[config.mk]
export PLATFORM = ihp-sg13g2
export DESIGN_NAME = chip_serializer_iq
export DESIGN_NICKNAME = d
export VERILOG_FILES = /design/src/rtl/chip_serializer_iq.sv
export SDC_FILE = /design/constraint.sdc
export NUM_CORES = 1
export LEC_CHECK = 0
export ABC_AREA = 1
export BUFFER_PORTS_ARGS = -buffer_cell sg13g2_buf_2
export CORE_UTILIZATION = 45
export CTS_CLUSTER_DIAMETER = 100
export DETAILED_ROUTE_END_ITERATION = 8
export PLACE_DENSITY_LB_ADDON = 0.2
export SYNTH_ARGS = -nofsm -noshare
export SYNTH_HDL_FRONTEND = slang
export SYNTH_SLANG_ARGS = --single-unit
[constraint.sdc]
create_clock -name clk -period 2.2 [get_ports clk]
set_clock_uncertainty 0.2 [all_clocks]
set_input_delay 0.22 -clock clk [delete_from_list [all_inputs] [get_ports clk]]
set_output_delay 0.22 -clock clk [all_outputs]
set_load 0.005 [all_outputs]
[src/rtl/chip_serializer_iq.sv]
// chip_serializer_iq: maps 802.15.4 data symbols to 32-chip PN sequences
// and serialises them onto offset I/Q chip outputs (O-QPSK). Even chips go to
// i_chip and odd chips go to q_chip. Chip edges are spaced CLK_PER_CHIP
// cycles apart. This spacing gives Q its one-chip offset relative to I.
module chip_serializer_iq #(
  parameter int CLK_PER_CHIP = 5
) (
  input  logic       clk,
  input  logic       reset,
  input  logic [3:0] sym_in,
  input  logic       sym_valid,
  output logic       sym_ready,
  output logic       i_chip,
  output logic       q_chip,
  output logic       chip_strobe,
  output logic [4:0] chip_idx,
  output logic       busy
);

  typedef enum logic {IDLE, RUN} state_t;

  localparam logic [2:0] CNT_LAST = 3'(CLK_PER_CHIP - 1);
  // Symbol 0 chip string, index 0 = c0 = first chip on air.
  localparam logic [0:31] SYM0_CHIPS = 32'b11011001110000110101001000101110;

  state_t      state_reg, state_next;
  logic [2:0]  cnt_reg, cnt_next;
  logic [4:0]  idx_reg, idx_next;
  logic [31:0] chips_reg, chips_next;
  logic        i_reg, i_next;
  logic        q_reg, q_next;
  logic        strobe_reg, strobe_next;
  logic [4:0]  chip_idx_reg, chip_idx_next;
  logic        busy_reg, busy_next;

  logic [31:0] sym_chips;
  logic        chip_edge;
  logic        last_chip;
  logic        accept;

  // Symbol k (0..7) is symbol 0 rotated right by 4k chips. Symbols 8..15
  // also invert every odd-indexed chip. The 5-bit subtraction wraps mod 32.
  genvar gi;
  generate
    for (gi = 0; gi < 32; gi++) begin : g_map
      localparam logic ODD = 1'(gi % 2);
      logic [4:0] src;
      assign src = 5'(gi) - {sym_in[2:0], 2'b00};
      assign sym_chips[gi] = SYM0_CHIPS[src] ^ (sym_in[3] & ODD);
    end
  endgenerate

  assign chip_edge = (state_reg == RUN) && (cnt_reg == CNT_LAST);
  assign last_chip = chip_edge && (idx_reg == 5'd31);
  // Ready in IDLE, or on the last chip edge so back-to-back symbols add no gap.
  assign sym_ready = (state_reg == IDLE) || last_chip;
  assign accept    = sym_valid && sym_ready;

  assign i_chip      = i_reg;
  assign q_chip      = q_reg;
  assign chip_strobe = strobe_reg;
  assign chip_idx    = chip_idx_reg;
  assign busy        = busy_reg;

  // State and output registers; reset wins over any handshake or chip edge.
  always_ff @(posedge clk) begin
    if (!reset) begin
      state_reg    <= IDLE;
      cnt_reg      <= 3'd0;
      idx_reg      <= 5'd0;
      chips_reg    <= 32'd0;
      i_reg        <= 1'b0;
      q_reg        <= 1'b0;
      strobe_reg   <= 1'b0;
      chip_idx_reg <= 5'd0;
      busy_reg     <= 1'b0;
    end else begin
      state_reg    <= state_next;
      cnt_reg      <= cnt_next;
      idx_reg      <= idx_next;
      chips_reg    <= chips_next;
      i_reg        <= i_next;
      q_reg        <= q_next;
      strobe_reg   <= strobe_next;
      chip_idx_reg <= chip_idx_next;
      busy_reg     <= busy_next;
    end
  end

  // Next-state logic: prescaler, chip issue and symbol hand-off.
  always_comb begin
    state_next    = state_reg;
    cnt_next      = cnt_reg;
    idx_next      = idx_reg;
    chips_next    = chips_reg;
    i_next        = i_reg;
    q_next        = q_reg;
    strobe_next   = 1'b0;
    chip_idx_next = chip_idx_reg;

    case (state_reg)
      IDLE: begin
        // Outputs settle to 0 one edge after the last chip has been held.
        i_next = 1'b0;
        q_next = 1'b0;
        if (accept) begin
          chips_next = sym_chips;
          cnt_next   = 3'd0;
          idx_next   = 5'd0;
          state_next = RUN;
        end
      end
      RUN: begin
        if (!chip_edge) begin
          cnt_next = cnt_reg + 3'd1;
        end else begin
          cnt_next      = 3'd0;
          strobe_next   = 1'b1;
          chip_idx_next = idx_reg;
          if (idx_reg[0]) q_next = chips_reg[idx_reg];
          else            i_next = chips_reg[idx_reg];
          // idx wraps 31 -> 0 naturally, ready for a chained symbol.
          idx_next = idx_reg + 5'd1;
          if (last_chip) begin
            if (accept) chips_next = sym_chips;
            else        state_next = IDLE;
          end
        end
      end
      default: state_next = IDLE;
    endcase

    busy_next = (state_next == RUN);
  end

endmodule

After elaboration in Yosys (flattened, before gate mapping)
Memories as Yosys holds them, arrays and structs flattened.
Index checks and enable logic that the tools add are counted.
{"block": "op_classes", "n_addsub": 34, "multipliers": 0, "div_mod_pow": 0, "magnitude_cmp": 33, "n_eq_ne": 7, "shift": 0, "mux": 87, "n_bitwise": 49, "reduce_logical": 10}
{"operator": "$ge 6x6->1 const B", "n": 32}
{"operator": "$not 5->6", "n": 32}
{"operator": "$mux 32", "n": 3}
{"operator": "$sub 5x5->5 const A", "n": 16}
{"operator": "$mux 1", "n": 73}
{"operator": "$pmux 32 s2", "n": 1}
{"operator": "$sub 4x5->5 const A", "n": 8}
{"operator": "$sub 3x5->5 const A", "n": 4}
{"operator": "$xor 1x1->1", "n": 16}
{"operator": "$reduce_and 2->1", "n": 6}
{"operator": "$mux 5", "n": 2}
{"operator": "$pmux 5 s2", "n": 1}
{"operator": "$sub 1x5->5 const A", "n": 2}
{"operator": "$sub 2x5->5 const A", "n": 2}
{"operator": "$lt 5x6->1 const B", "n": 1}
{"operator": "$mux 3", "n": 2}
{"operator": "$ne 2x2->1 const B", "n": 3}
{"operator": "$pmux 1 s2", "n": 3}
{"operator": "$pmux 3 s2", "n": 1}
{"operator": "$add 5x1->5 const B", "n": 1}
{"operator": "$bmux 1 s5", "n": 1}
{"operator": "$eq 5x5->1 const B", "n": 1}
{"operator": "$ne 2x1->1 const B", "n": 2}
{"operator": "$add 3x1->3 const B", "n": 1}
{"operator": "4 further kinds", "n": 6}
{"block": "totals", "regBits": 49, "latchBits": 0, "ram_bits": 0, "mem_bits_ro": 1024, "in_bits": 7, "elab_cells": 260, "n_memories": 32}
{"memory": "(name not given)", "words": 32, "word_bits": 1, "read_ports": 1, "rd_clocked_by_memory_dff": 0, "wr": 0, "line": "49", "rtl": "assign sym_chips[gi] = SYM0_CHIPS[src] ^ (sym_in[3] & ODD);"}
{"memory": "(name not given)", "words": 32, "word_bits": 1, "read_ports": 1, "rd_clocked_by_memory_dff": 0, "wr": 0, "line": "49"}
{"memory": "(name not given)", "words": 32, "word_bits": 1, "read_ports": 1, "rd_clocked_by_memory_dff": 0, "wr": 0, "line": "49"}
{"memory": "(name not given)", "words": 32, "word_bits": 1, "read_ports": 1, "rd_clocked_by_memory_dff": 0, "wr": 0, "line": "49"}
{"memory": "(name not given)", "words": 32, "word_bits": 1, "read_ports": 1, "rd_clocked_by_memory_dff": 0, "wr": 0, "line": "49"}
{"memory": "(name not given)", "words": 32, "word_bits": 1, "read_ports": 1, "rd_clocked_by_memory_dff": 0, "wr": 0, "line": "49"}
{"memory": "26 more memories"}

Logic depth before layout (Yosys ltp)
Gate-level depths: netlist of the first run.
{"block": "logic_depth", "ltp_word": 10, "mapped_depth": 12, "ltp_nobuf": 11}

Least setup slack after synthesis of the first run
No wires, ideal clock.
{"block": "synth_timing", "kind": "register to register", "start": "register, netlist name busy", "end": "register chips_reg[18]", "setup_ns": 0.130, "t_arrival_ns": 1.048, "t_required_ns": 1.870, "path_slack_ns": 0.823, "path_stages_with_launch": 11, "n_path_buf": 2, "period_less_slack_ns": 1.377, "path_cell_list": "dfrbpq_1 buf_4 inv_2 nor2_2 nor2_1 a21oi_2 nand2_2 inv_4 buf_8 nor2_1 nor3_1"}
{"item": "end signal: assignment", "line": "81", "rtl": "chips_reg <= chips_next;"}
{"item": "end: declaration", "line": "29", "rtl": "logic [31:0] chips_reg, chips_next;"}

Final worst setup path of the first run
{"block": "layout_timing", "start": "register idx_reg[0]", "end": "register chips_reg[20]"}
{"block": "layout_via", "elab_chain_cells": 8}
{"item": "start: declaration", "line": "28", "rtl": "logic [4:0] idx_reg, idx_next;"}
{"item": "start signal: assignment", "line": "80", "rtl": "idx_reg <= idx_next;"}
{"item": "$eq 5x5->1 (*)", "line": "54", "rtl": "assign last_chip = chip_edge && (idx_reg == 5'd31);"}
{"item": "$logic_and 1x1->1 (*)", "line": "54"}
{"item": "$logic_or 1x1->1", "line": "56", "rtl": "assign sym_ready = (state_reg == IDLE) || last_chip;"}
{"item": "$logic_and 1x1->1", "line": "57", "rtl": "assign accept = sym_valid && sym_ready;"}
{"item": "$mux 32 (3 in a row)"}
{"item": "$pmux 32 s2"}
Mark *: on every way between the ends. The rest lies on a longest branch, timed or not. The select of a mux whose other input is x is not followed.
A chain may end at the register's enable or synchronous reset.

==> results of run 1 <==
## layer usage
| metal | global-route usage | up-vias |
|---|---|---|
| Metal1 | - | 1280 |
| Metal3 | 0.104 | 46 |
| Metal2 | 0.170 | 999 |
| Metal4 | 0 | 0 |
| Metal5 | 0 | - |
## power by group
group | total [mW] | switching [mW] | internal (mW)
clock | 0.374 | 0.213 | 0.161
sequential | 1.27 | 0.0164 | 1.25
combinational | 0.151 | 0.0982 | 0.0531
## tightest hold or removal path: cells and delay by family
family                 cells  cell delay [ns]
buffers and inverters      1             0.10
AOI/OAI and AO/OA          2             0.15
## cell type report
class                   instances  area [um2]  area share
clock buffers                   9         131      0.0232
clock inverters                 7        38.1     0.00677
inverters                      42         238      0.0423
multi-input cells             236        2140       0.381
flip-flops and latches         49        2400       0.427
tie cells                      49         356      0.0632
repair buffers                 39         321      0.0571
## synthesized netlist by cell type, types with 2 or more instances
cell      number
nor2_1        39
buf_1          8
nand3_1       11
nand2_1       45
buf_4          4
inv_2          2
nor2b_1        3
nor2_2         5
buf_2          3
xnor2_1       18
inv_1         39
dfrbpq_1      49
nor3_1        12
nand2b_1       2
o21ai_1       33
nand2_2        4
buf_8          2
a221oi_1       4
a21oi_1       55
## through the flow
step / util / power, mW
2_1_floorplan: - / 1.40
3_3_place_gp: 0.509 / 1.43
3_5_place_dp: 0.509 / 1.44
4_1_cts: 0.527 / 1.81
5_1_grt: 0.527 / 1.87
6_report: 0.527 / 1.80
## placed cells by master (no fill, tap or decap)
cell	n
a21oi_1	55
inv_4	1
buf_4	9
nor3_2	1
o21ai_1	33
xnor2_1	18
nor2b_1	3
dlygate4sd3_1	1
and2_1	1
nand2_1	45
a221oi_1	4
tiehi	49
or2_1	1
dfrbpq_1	49
nor3_1	12
nand2b_1	2
inv_1	46
a21oi_2	1
buf_1	22
nor2_2	5
buf_2	16
nand2_2	4
nor2_1	39
inv_2	2
nand3_1	11
nand3b_1	1
## logic make-up (layout without fill, tap and decap cells)
kind of cell    Yosys count  after routing  synth area share
other cells               1             49           0.00146
xor+xnor                 18             18            0.0525
buf+inv                  59             97            0.0860
simple gates            125            125             0.203
flops                    49             49             0.482
compound gates           93             93             0.175
## repair_timing
| action | in CTS | in global routing |
|---|---|---|
| setup buffers | 0 | 0 |
| hold buffers | 1 | 0 |
| hold endpoints to repair | 1 | 0 |
## how the worst max path moves through the flow
stage	end	slack, ns	cells after the start
final	chips_reg[20]	0.44	12
after global routing	chips_reg[20]	0.25	12
after CTS	chips_reg[20]	0.45	12
after detailed placement	chips_reg[20]	0.48	12
after global placement	chips_reg[20]	0.53	12
after floorplan	chips_reg[18]	0.82	10
==> results.py, run 1 <==
metrics = {
    "status": {
        "status": "finished, final reports clean",
    },
    "route": {
        "metal4_length_um": 351,
        "antenna_left": 0,
        "vias_per_cell": 5.39,
        "wl_per_cell_um": 20.5,
        "vias": 2325,
        "routed_wirelength_mm": 8.83,
        "wl_metal2_mm": 4.50,
        "drtIter0Drc": 109,
        "drt_first_pass_iters": 4,
        "top_layer": "Metal4",
        "drc": 0,
        "wl_metal3_mm": 3.98,
    },
    "floorplanning": {
        "tap_cells": 0,
        "io_pins": 17,
        "dieArea_um2": 19600,
        "initial_core_util": 0.466,
        "num_rows": 27,
        "core_area_um2": 10700,
        "die_h_um": 140,
        "die_width_um": 140,
    },
    "clocking": {
        "cts_tree": "built",
        "clk_pin_slew_ns": 0.06,
        "numCtsBuffers": 9,
        "clk_path_buf_depth": 2,
        "ctsResizeCount": 0,
        "clock-sinks": 49,
        "cts_root_buffer": "buf_4",
        "clk_latency_ns": 0.24,
        "ctsHtreeMaxLevel": 3,
    },
    "min_path": {
        "min_from": "sym_in[2]",
        "min_path_cells": 3,
        "min_to": "chips_reg[14]",
        "hp-class": "input port to flip-flop",
    },
    "synthesis": {
        "netlist_instances": 345,
        "ys_seq_elements": 49,
        "ys_warn_count": 1,
        "yosys-top-cells-area": "dfrbpq_1 48%, a21oi_1 10%, nand2_1 6.6%",
        "ys.flop_type": "dfrbpq_1",
        "avgSynthCellArea_um2": 14.4,
        "synth_top_area_share": 0.482,
        "synth_seq_area_share": 0.482,
        "synth.distinct_cells": 26,
        "syn_area_um2": 4980,
        "synth_area_leader_cell": "dfrbpq_1",
    },
    "timing": {
        "worst_slew_pin_slew_ns": 0.236,
        "setup_viol_count_final": 0,
        "max_freq_mhz": 569,
        "relSlewSlack": 0.906,
        "tns_ns": 0,
        "hold_viol": 0,
        "finalMaxSlewViolations": 0,
        "drv_fanout": 0,
        "fin_crit_ns": 1.76,
        "min_period_over_period": 0.799,
        "fin_ws_ns": 0.443,
        "holdWs_ns": 0.0574,
        "rsz0062_at_grt": "no",
    },
    "critical_path": {
        "path_cells": "nand2_2, inv_2, nand2_2, nor2_2, nand2_1, a21oi_2, nand2_2, buf_1, buf_1, a21oi_1, o21ai_1, a21oi_1",
        "slowest_delay_ns": 0.20,
        "cp_data_arrival_time_ns": 1.66,
        "worstPathBufferInverterCount": 3,
        "crit_top_cell": "nand2_2",
        "rr_worst_depth": 12,
        "slowest_stage": "dfrbpq_1",
        "critical_path_class": "flip-flop to flip-flop",
        "r2r_setup_slack_ns": 0.44,
        "start_kind": "flip-flop",
        "crit_family": "simple AND/OR/NAND/NOR gates",
        "crit_required_ns": 2.11,
        "timing.rr.end": "chips_reg[20]",
        "end_kind": "flip-flop",
        "cp_max_fo": 8,
        "cp-startpoint": "idx_reg[0]",
        "r2r-start": "idx_reg[0]",
    },
    "placement": {
        "dp_worst_setup_slack_ns": 0.476,
        "io_buffers": 16,
        "dp.cells": 414,
        "place_area_um2": 5440,
        "hpwl_mm": 6.85,
        "place_congestion": 0.455,
    },
    "final_layout": {
        "fin_cells": 431,
        "diodes": 0,
        "drive_above_1_share": 0.0905,
        "fin_nets": 433,
        "largest_reg_flops": 32,
        "area_growth_pct": 13.0,
        "fin_area_um2": 5620,
        "nFillCells": 640,
    },
    "global_routing": {
        "antenna_found_initial": 0,
        "overflow": 0,
        "grt_pass1_wl_mm": 14.6,
        "grt_pass1_vias": 2442,
        "grt_max_degree": 9,
        "track_usage": 0.0666,
    },
    "power_and_ir_drop": {
        "ir_worst_vdd_mv": 3.63,
        "power_density_nw_per_um2": 319,
        "p_leak_nw": 330,
    },
    "job": {
        "cap_violations": 0,
    },
}
(Power assumes the default switching activity.)
==> run 2, diff against run 1 <==
==> constraint.sdc (replaced) <==
create_clock -name clk -period 1.41 [get_ports clk]
set_clock_uncertainty 0.2 [all_clocks]
set_input_delay 0.141 -clock clk [delete_from_list [all_inputs] [get_ports clk]]
set_output_delay 0.141 -clock clk [all_outputs]
set_load 0.005 [all_outputs]
==> results.py, run 2 (synthesized netlist as in run 1, its figures left out) <==
metrics = {
    "route": {
        "drc": 0,
        "antenna_left": 0,
        "routed_wirelength_mm": 9.10,
        "wl_per_cell_um": 19.6,
        "vias": 2443,
        "drt_first_pass_iters": 4,
        "vias_per_cell": 5.27,
        "drtIter0Drc": 122,
    },
    "clocking": {
        "clk_pin_slew_ns": 0.05,
        "ctsHtreeMaxLevel": 3,
        "numCtsBuffers": 9,
        "clk_latency_ns": 0.23,
        "cts_root_buffer": "buf_4",
        "cts_tree": "built",
        "clk_path_buf_depth": 2,
        "clock-sinks": 49,
    },
    "critical_path": {
        "slowest_stage": "dfrbpq_2",
        "start_kind": "flip-flop",
        "crit_top_cell": "nand2_2",
        "timing.rr.end": "chips_reg[13]",
        "worstPathBufferInverterCount": 3,
        "crit_required_ns": 1.33,
        "end_kind": "flip-flop",
        "cp-startpoint": "idx_reg[1]",
        "cp_data_arrival_time_ns": 1.33,
        "r2r-start": "idx_reg[1]",
        "slowest_delay_ns": 0.20,
        "critical_path_class": "flip-flop to flip-flop",
        "cp_max_fo": 8,
        "path_cells": "nand2_2, inv_4, nand2_2, nor2_2, nand2_2, a21oi_2, nand2_2, buf_4, buf_2, o21ai_1, a21oi_1",
        "crit_family": "simple AND/OR/NAND/NOR gates",
        "r2r_setup_slack_ns": -0.008,
        "rr_worst_depth": 11,
    },
    "floorplanning": {
        "initial_core_util": 0.466,
        "core_area_um2": 10700,
        "io_pins": 17,
        "die_width_um": 140,
        "tap_cells": 0,
        "num_rows": 27,
        "dieArea_um2": 19600,
        "die_h_um": 140,
    },
    "placement": {
        "hpwl_mm": 7.03,
        "dp.cells": 430,
        "place_area_um2": 5660,
        "place_congestion": 0.459,
        "dp_worst_setup_slack_ns": 0.00993,
        "io_buffers": 16,
    },
    "final_layout": {
        "area_growth_pct": 24.0,
        "largest_reg_flops": 32,
        "final_common_cell": "a21oi_1",
        "nFillCells": 628,
        "fin_nets": 466,
        "drive_above_1_share": 0.170,
        "final_core_util": 0.578,
        "fin_cells": 464,
        "fin_area_um2": 6170,
        "diodes": 0,
        "most-common-layout-cells": "51 x a21oi_1, 49 x tiehi, 44 x inv_1, 44 x dfrbpq_1, 42 x nand2_1",
    },
    "timing": {
        "max_freq_mhz": 705,
        "min_period_over_period": 1.01,
        "relSlewSlack": 0.902,
        "fin_crit_ns": 1.42,
        "rsz0062_at_grt": "yes",
        "drv_fanout": 0,
        "tns_ns": -0.00821,
        "holdWs_ns": 0.0385,
        "worst_slew_pin_slew_ns": 0.246,
        "setup_viol_count_final": 1,
        "hold_viol": 0,
        "fin_ws_ns": -0.00821,
        "finalMaxSlewViolations": 0,
    },
    "global_routing": {
        "antenna_found_initial": 0,
        "track_usage": 0.0642,
        "overflow": 0,
        "grt_pass1_wl_mm": 14.2,
        "grt_max_degree": 9,
        "grt_pass1_vias": 2450,
    },
    "power_and_ir_drop": {
        "pwr-share-clk": 0.201,
        "p_total_mw": 2.85,
        "power_density_nw_per_um2": 462,
        "p_leak_nw": 304,
        "switching_share": 0.181,
        "combPwrFrac": 0.102,
        "p_sw_uw": 515,
        "pwr-share-seq": 0.697,
        "p_int_mw": 2.33,
        "ir_worst_vdd_mv": 4.62,
    },
    "status": {
        "status": "finished with violations",
        "violations": "negative setup slack",
    },
    "min_path": {
        "hp-class": "input port to flip-flop",
        "min_path_cells": 4,
        "min_from": "sym_in[1]",
        "min_to": "chips_reg[14]",
    },
    "job": {
        "cap_violations": 0,
    },
}
-- run 2: changes by cell type in the layout (fill, tap and decap cells not counted), moves of 4 or more --
cell,before,now
a21oi_1,55,51
a21oi_2,1,5
buf_1,22,33
buf_2,16,23
buf_4,9,13
buf_8,0,7
dfrbpq_1,49,44
dfrbpq_2,0,5
nor2_1,39,35
nor2_2,5,9
-- run 2: worst register-to-register path: stages, from the launching register on --
cell and delay [ns]:
dfrbpq_2 0.20, nand2_2 0.07, inv_4 0.04, nand2_2 0.07, nor2_2 0.09, nand2_2 0.06, a21oi_2 0.09, nand2_2 0.12
buf_4 0.12, buf_2 0.10, o21ai_1 0.09, a21oi_1 0.04
-- run 2: repair_timing --
| action | 4_1_cts | 5_1_grt |
|---|---|---|
| hold endpoints to repair | 7 | 1 |
| gates resized for setup | 3 | 32 |
| pin swaps | 2 | 10 |
| setup endpoints to repair | 4 | 36 |
| setup buffers | 0 | 14 |
| hold buffers | 3 | 1 |
-- run 2: power by group through the flow --
stage                     logic [mW]  registers, mW  clock network, mW
after floorplan                0.183           2.00                  0
after global placement         0.249           2.01                  0
after detailed placement       0.250           2.01                  0
after CTS                      0.258           1.98              0.589
after global routing           0.324           1.99              0.654
final                          0.291           1.98              0.573
-- run 2: layout make-up --
type,count,area (um2),share of cell area
inverters,42,245,0.0397
clock inverters,7,38.1,0.00617
repair buffers,72,782,0.127
clock buffers,9,131,0.0212
tie cells,49,356,0.0576
multi-input cells,236,2210,0.358
flip-flops and latches,49,2410,0.390
-- run 2: per-layer routing --
metal / GRT usage / part of all wire / wire length, um / up-vias
Metal1: - / - / - / 1343
Metal4: 0 / 0.019 / 171 / 0
Metal5: 0 / 0 / 0 / -
Metal2: 0.164 / 0.54 / 4950 / 1067
Metal3: 0.100 / 0.44 / 3980 / 33
-- run 2: worst max path at each step --
stage | to | cells past startpoint
after floorplan | chips_reg[18] | 10
after detailed placement | chips_reg[7] | 11
after global placement | chips_reg[7] | 11
after CTS | chips_reg[7] | 11
after global routing | chips_reg[28] | 12
final | chips_reg[13] | 11
==> run 3, diff against run 2 <==
--- a/config.mk
+++ b/config.mk
@@ -7,7 +7,7 @@
 export LEC_CHECK = 0
 export ABC_AREA = 1
 export BUFFER_PORTS_ARGS = -buffer_cell sg13g2_buf_2
-export CORE_UTILIZATION = 45
+export CORE_UTILIZATION = 54
 export CTS_CLUSTER_DIAMETER = 100
 export DETAILED_ROUTE_END_ITERATION = 8
 export PLACE_DENSITY_LB_ADDON = 0.2
==> results.py, run 3 (synthesized netlist as in run 1, its figures left out) <==
metrics = {
    "final_layout": {
        "largest_reg_flops": 32,
        "final_common_cell": "a21oi_1",
        "diodes": 0,
        "multiInputGateArea_um2": 2220,
        "register_area_um2": 2410,
        "fin_area_um2": 6090,
        "area_growth_pct": 22.4,
        "drive_above_1_share": 0.161,
        "nFillCells": 445,
        "fin_nets": 462,
        "most-common-layout-cells": "52 x a21oi_1, 49 x tiehi, 45 x inv_1, 45 x dfrbpq_1, 42 x nand2_1",
    },
    "placement": {
        "place_congestion": 0.465,
        "io_buffers": 16,
        "place_area_um2": 5580,
        "hpwl_mm": 7.02,
    },
    "clocking": {
        "clock-sinks": 49,
        "ctsHtreeMaxLevel": 3,
        "numCtsBuffers": 9,
        "cts_tree": "built",
        "cts_root_buffer": "buf_4",
        "clk_latency_ns": 0.23,
        "clk_path_buf_depth": 2,
        "clk_pin_slew_ns": 0.05,
    },
    "route": {
        "routed_wirelength_mm": 9.21,
        "drt_first_pass_iters": 4,
        "vias_per_cell": 5.45,
        "drtIter0Drc": 159,
        "drc": 0,
        "wl_per_cell_um": 20.0,
        "antenna_left": 0,
        "vias": 2508,
    },
    "power_and_ir_drop": {
        "p_leak_nw": 214,
        "switching_share": 0.179,
        "p_int_mw": 2.32,
        "combPwrFrac": 0.101,
        "power_density_nw_per_um2": 465,
        "ir_worst_vdd_mv": 2.95,
        "pwr-share-clk": 0.198,
        "p_sw_uw": 507,
        "p_total_mw": 2.83,
        "pwr-share-seq": 0.700,
    },
    "timing": {
        "relSlewSlack": 0.891,
        "rsz0062_at_grt": "yes",
        "finalMaxSlewViolations": 0,
        "hold_viol": 0,
        "fin_crit_ns": 1.40,
        "worst_slew_pin_slew_ns": 0.272,
        "min_period_over_period": 0.992,
        "setup_viol_count_final": 0,
        "drv_fanout": 0,
        "max_freq_mhz": 715,
    },
    "critical_path": {
        "crit_required_ns": 1.32,
        "cp_max_fo": 7,
        "start_kind": "flip-flop",
        "end_kind": "flip-flop",
        "cp_data_arrival_time_ns": 1.31,
        "rr_worst_depth": 10,
        "critical_path_class": "flip-flop to flip-flop",
    },
    "global_routing": {
        "grt_max_degree": 9,
        "track_usage": 0.0736,
        "grt_pass1_wl_mm": 14.5,
        "overflow": 0,
        "grt_pass1_vias": 2519,
        "antenna_found_initial": 0,
    },
    "floorplanning": {
        "num_rows": 25,
        "io_pins": 17,
        "die_width_um": 131,
        "core_area_um2": 9030,
        "tap_cells": 0,
        "initial_core_util": 0.551,
        "die_h_um": 131,
        "dieArea_um2": 17200,
    },
    "min_path": {
        "min_path_cells": 3,
        "hp-class": "input port to flip-flop",
    },
    "job": {
        "cap_violations": 0,
    },
    "status": {
        "status": "finished, final reports clean",
    },
}
run 3: what timing repair did:
item / 4_1_cts / 5_1_grt
hold buffers: 3 / 0
gates resized for setup: 1 / 39
setup endpoints to repair: 1 / 34
setup buffers: 0 / 12
pin swaps: 0 / 9
hold endpoints to repair: 6 / 0
run 3: layout make-up:
class,instances,share of cell area
flip-flops and latches,49,0.395
clock inverters,7,0.00626
multi-input cells,236,0.364
repair buffers,68,0.113
inverters,42,0.0411
tie cells,49,0.0584
clock buffers,9,0.0214
run 3: critical path, stage by stage (launching register included):
cell and delay, ns:
dfrbpq_2 0.22, buf_1 0.09, nand2_2 0.08, nor2_2 0.09
nand2_2 0.06, a21oi_2 0.08, nand2_2 0.08, buf_8 0.10
buf_4 0.09, o21ai_1 0.13, a21oi_2 0.05
run 3: power groups by stage:
stage	Combinational [mW]	Sequential [mW]	Clock, mW
5_1_grt	0.319	1.98	0.645
2_1_floorplan	0.183	2.00	0
3_3_place_gp	0.242	2.01	0
4_1_cts	0.253	1.98	0.583
6_report	0.287	1.98	0.562
3_5_place_dp	0.247	2.01	0
run 3: worst paths after layout:
kind	start	end	slack (ns)
worst min-delay path	sym_in[2]	chips_reg[14]	0.01
worst max-delay path	idx_reg[2]	chips_reg[9]	0.01
worst max register to register	idx_reg[2]	chips_reg[9]	0.01
worst min register to register	chip_idx[4]	chip_idx[4]	0.09
run 3: through the flow:
| step | std cells | utilization | setup TNS [ns] | setup slack, ns | hold slack (ns) |
|---|---|---|---|---|---|
| finish | 460 | 0.675 | 0 | 0.0115 | 0.00983 |
| detailed placement | 429 | 0.618 | 0 | 0.0148 | 0.0800 |
| global route | 460 | 0.675 | -0.964 | -0.0579 | 0.00650 |
| global placement | 429 | 0.618 | 0 | 0.0508 | 0.0745 |
| floorplan | 393 | - | 0 | 0.0327 | 0.0640 |
| CTS | 448 | 0.642 | 0 | 0.00347 | 0.00350 |
run 3: per-layer routing:
| layer | routed length, um | global-route usage | up-vias |
|---|---|---|---|
| Metal1 | - | - | 1337 |
| Metal2 | 5000 | 0.192 | 1117 |
| Metal3 | 3920 | 0.112 | 52 |
| Metal4 | 273 | 0.000551 | 2 |
| Metal5 | 18 | 0.000622 | - |
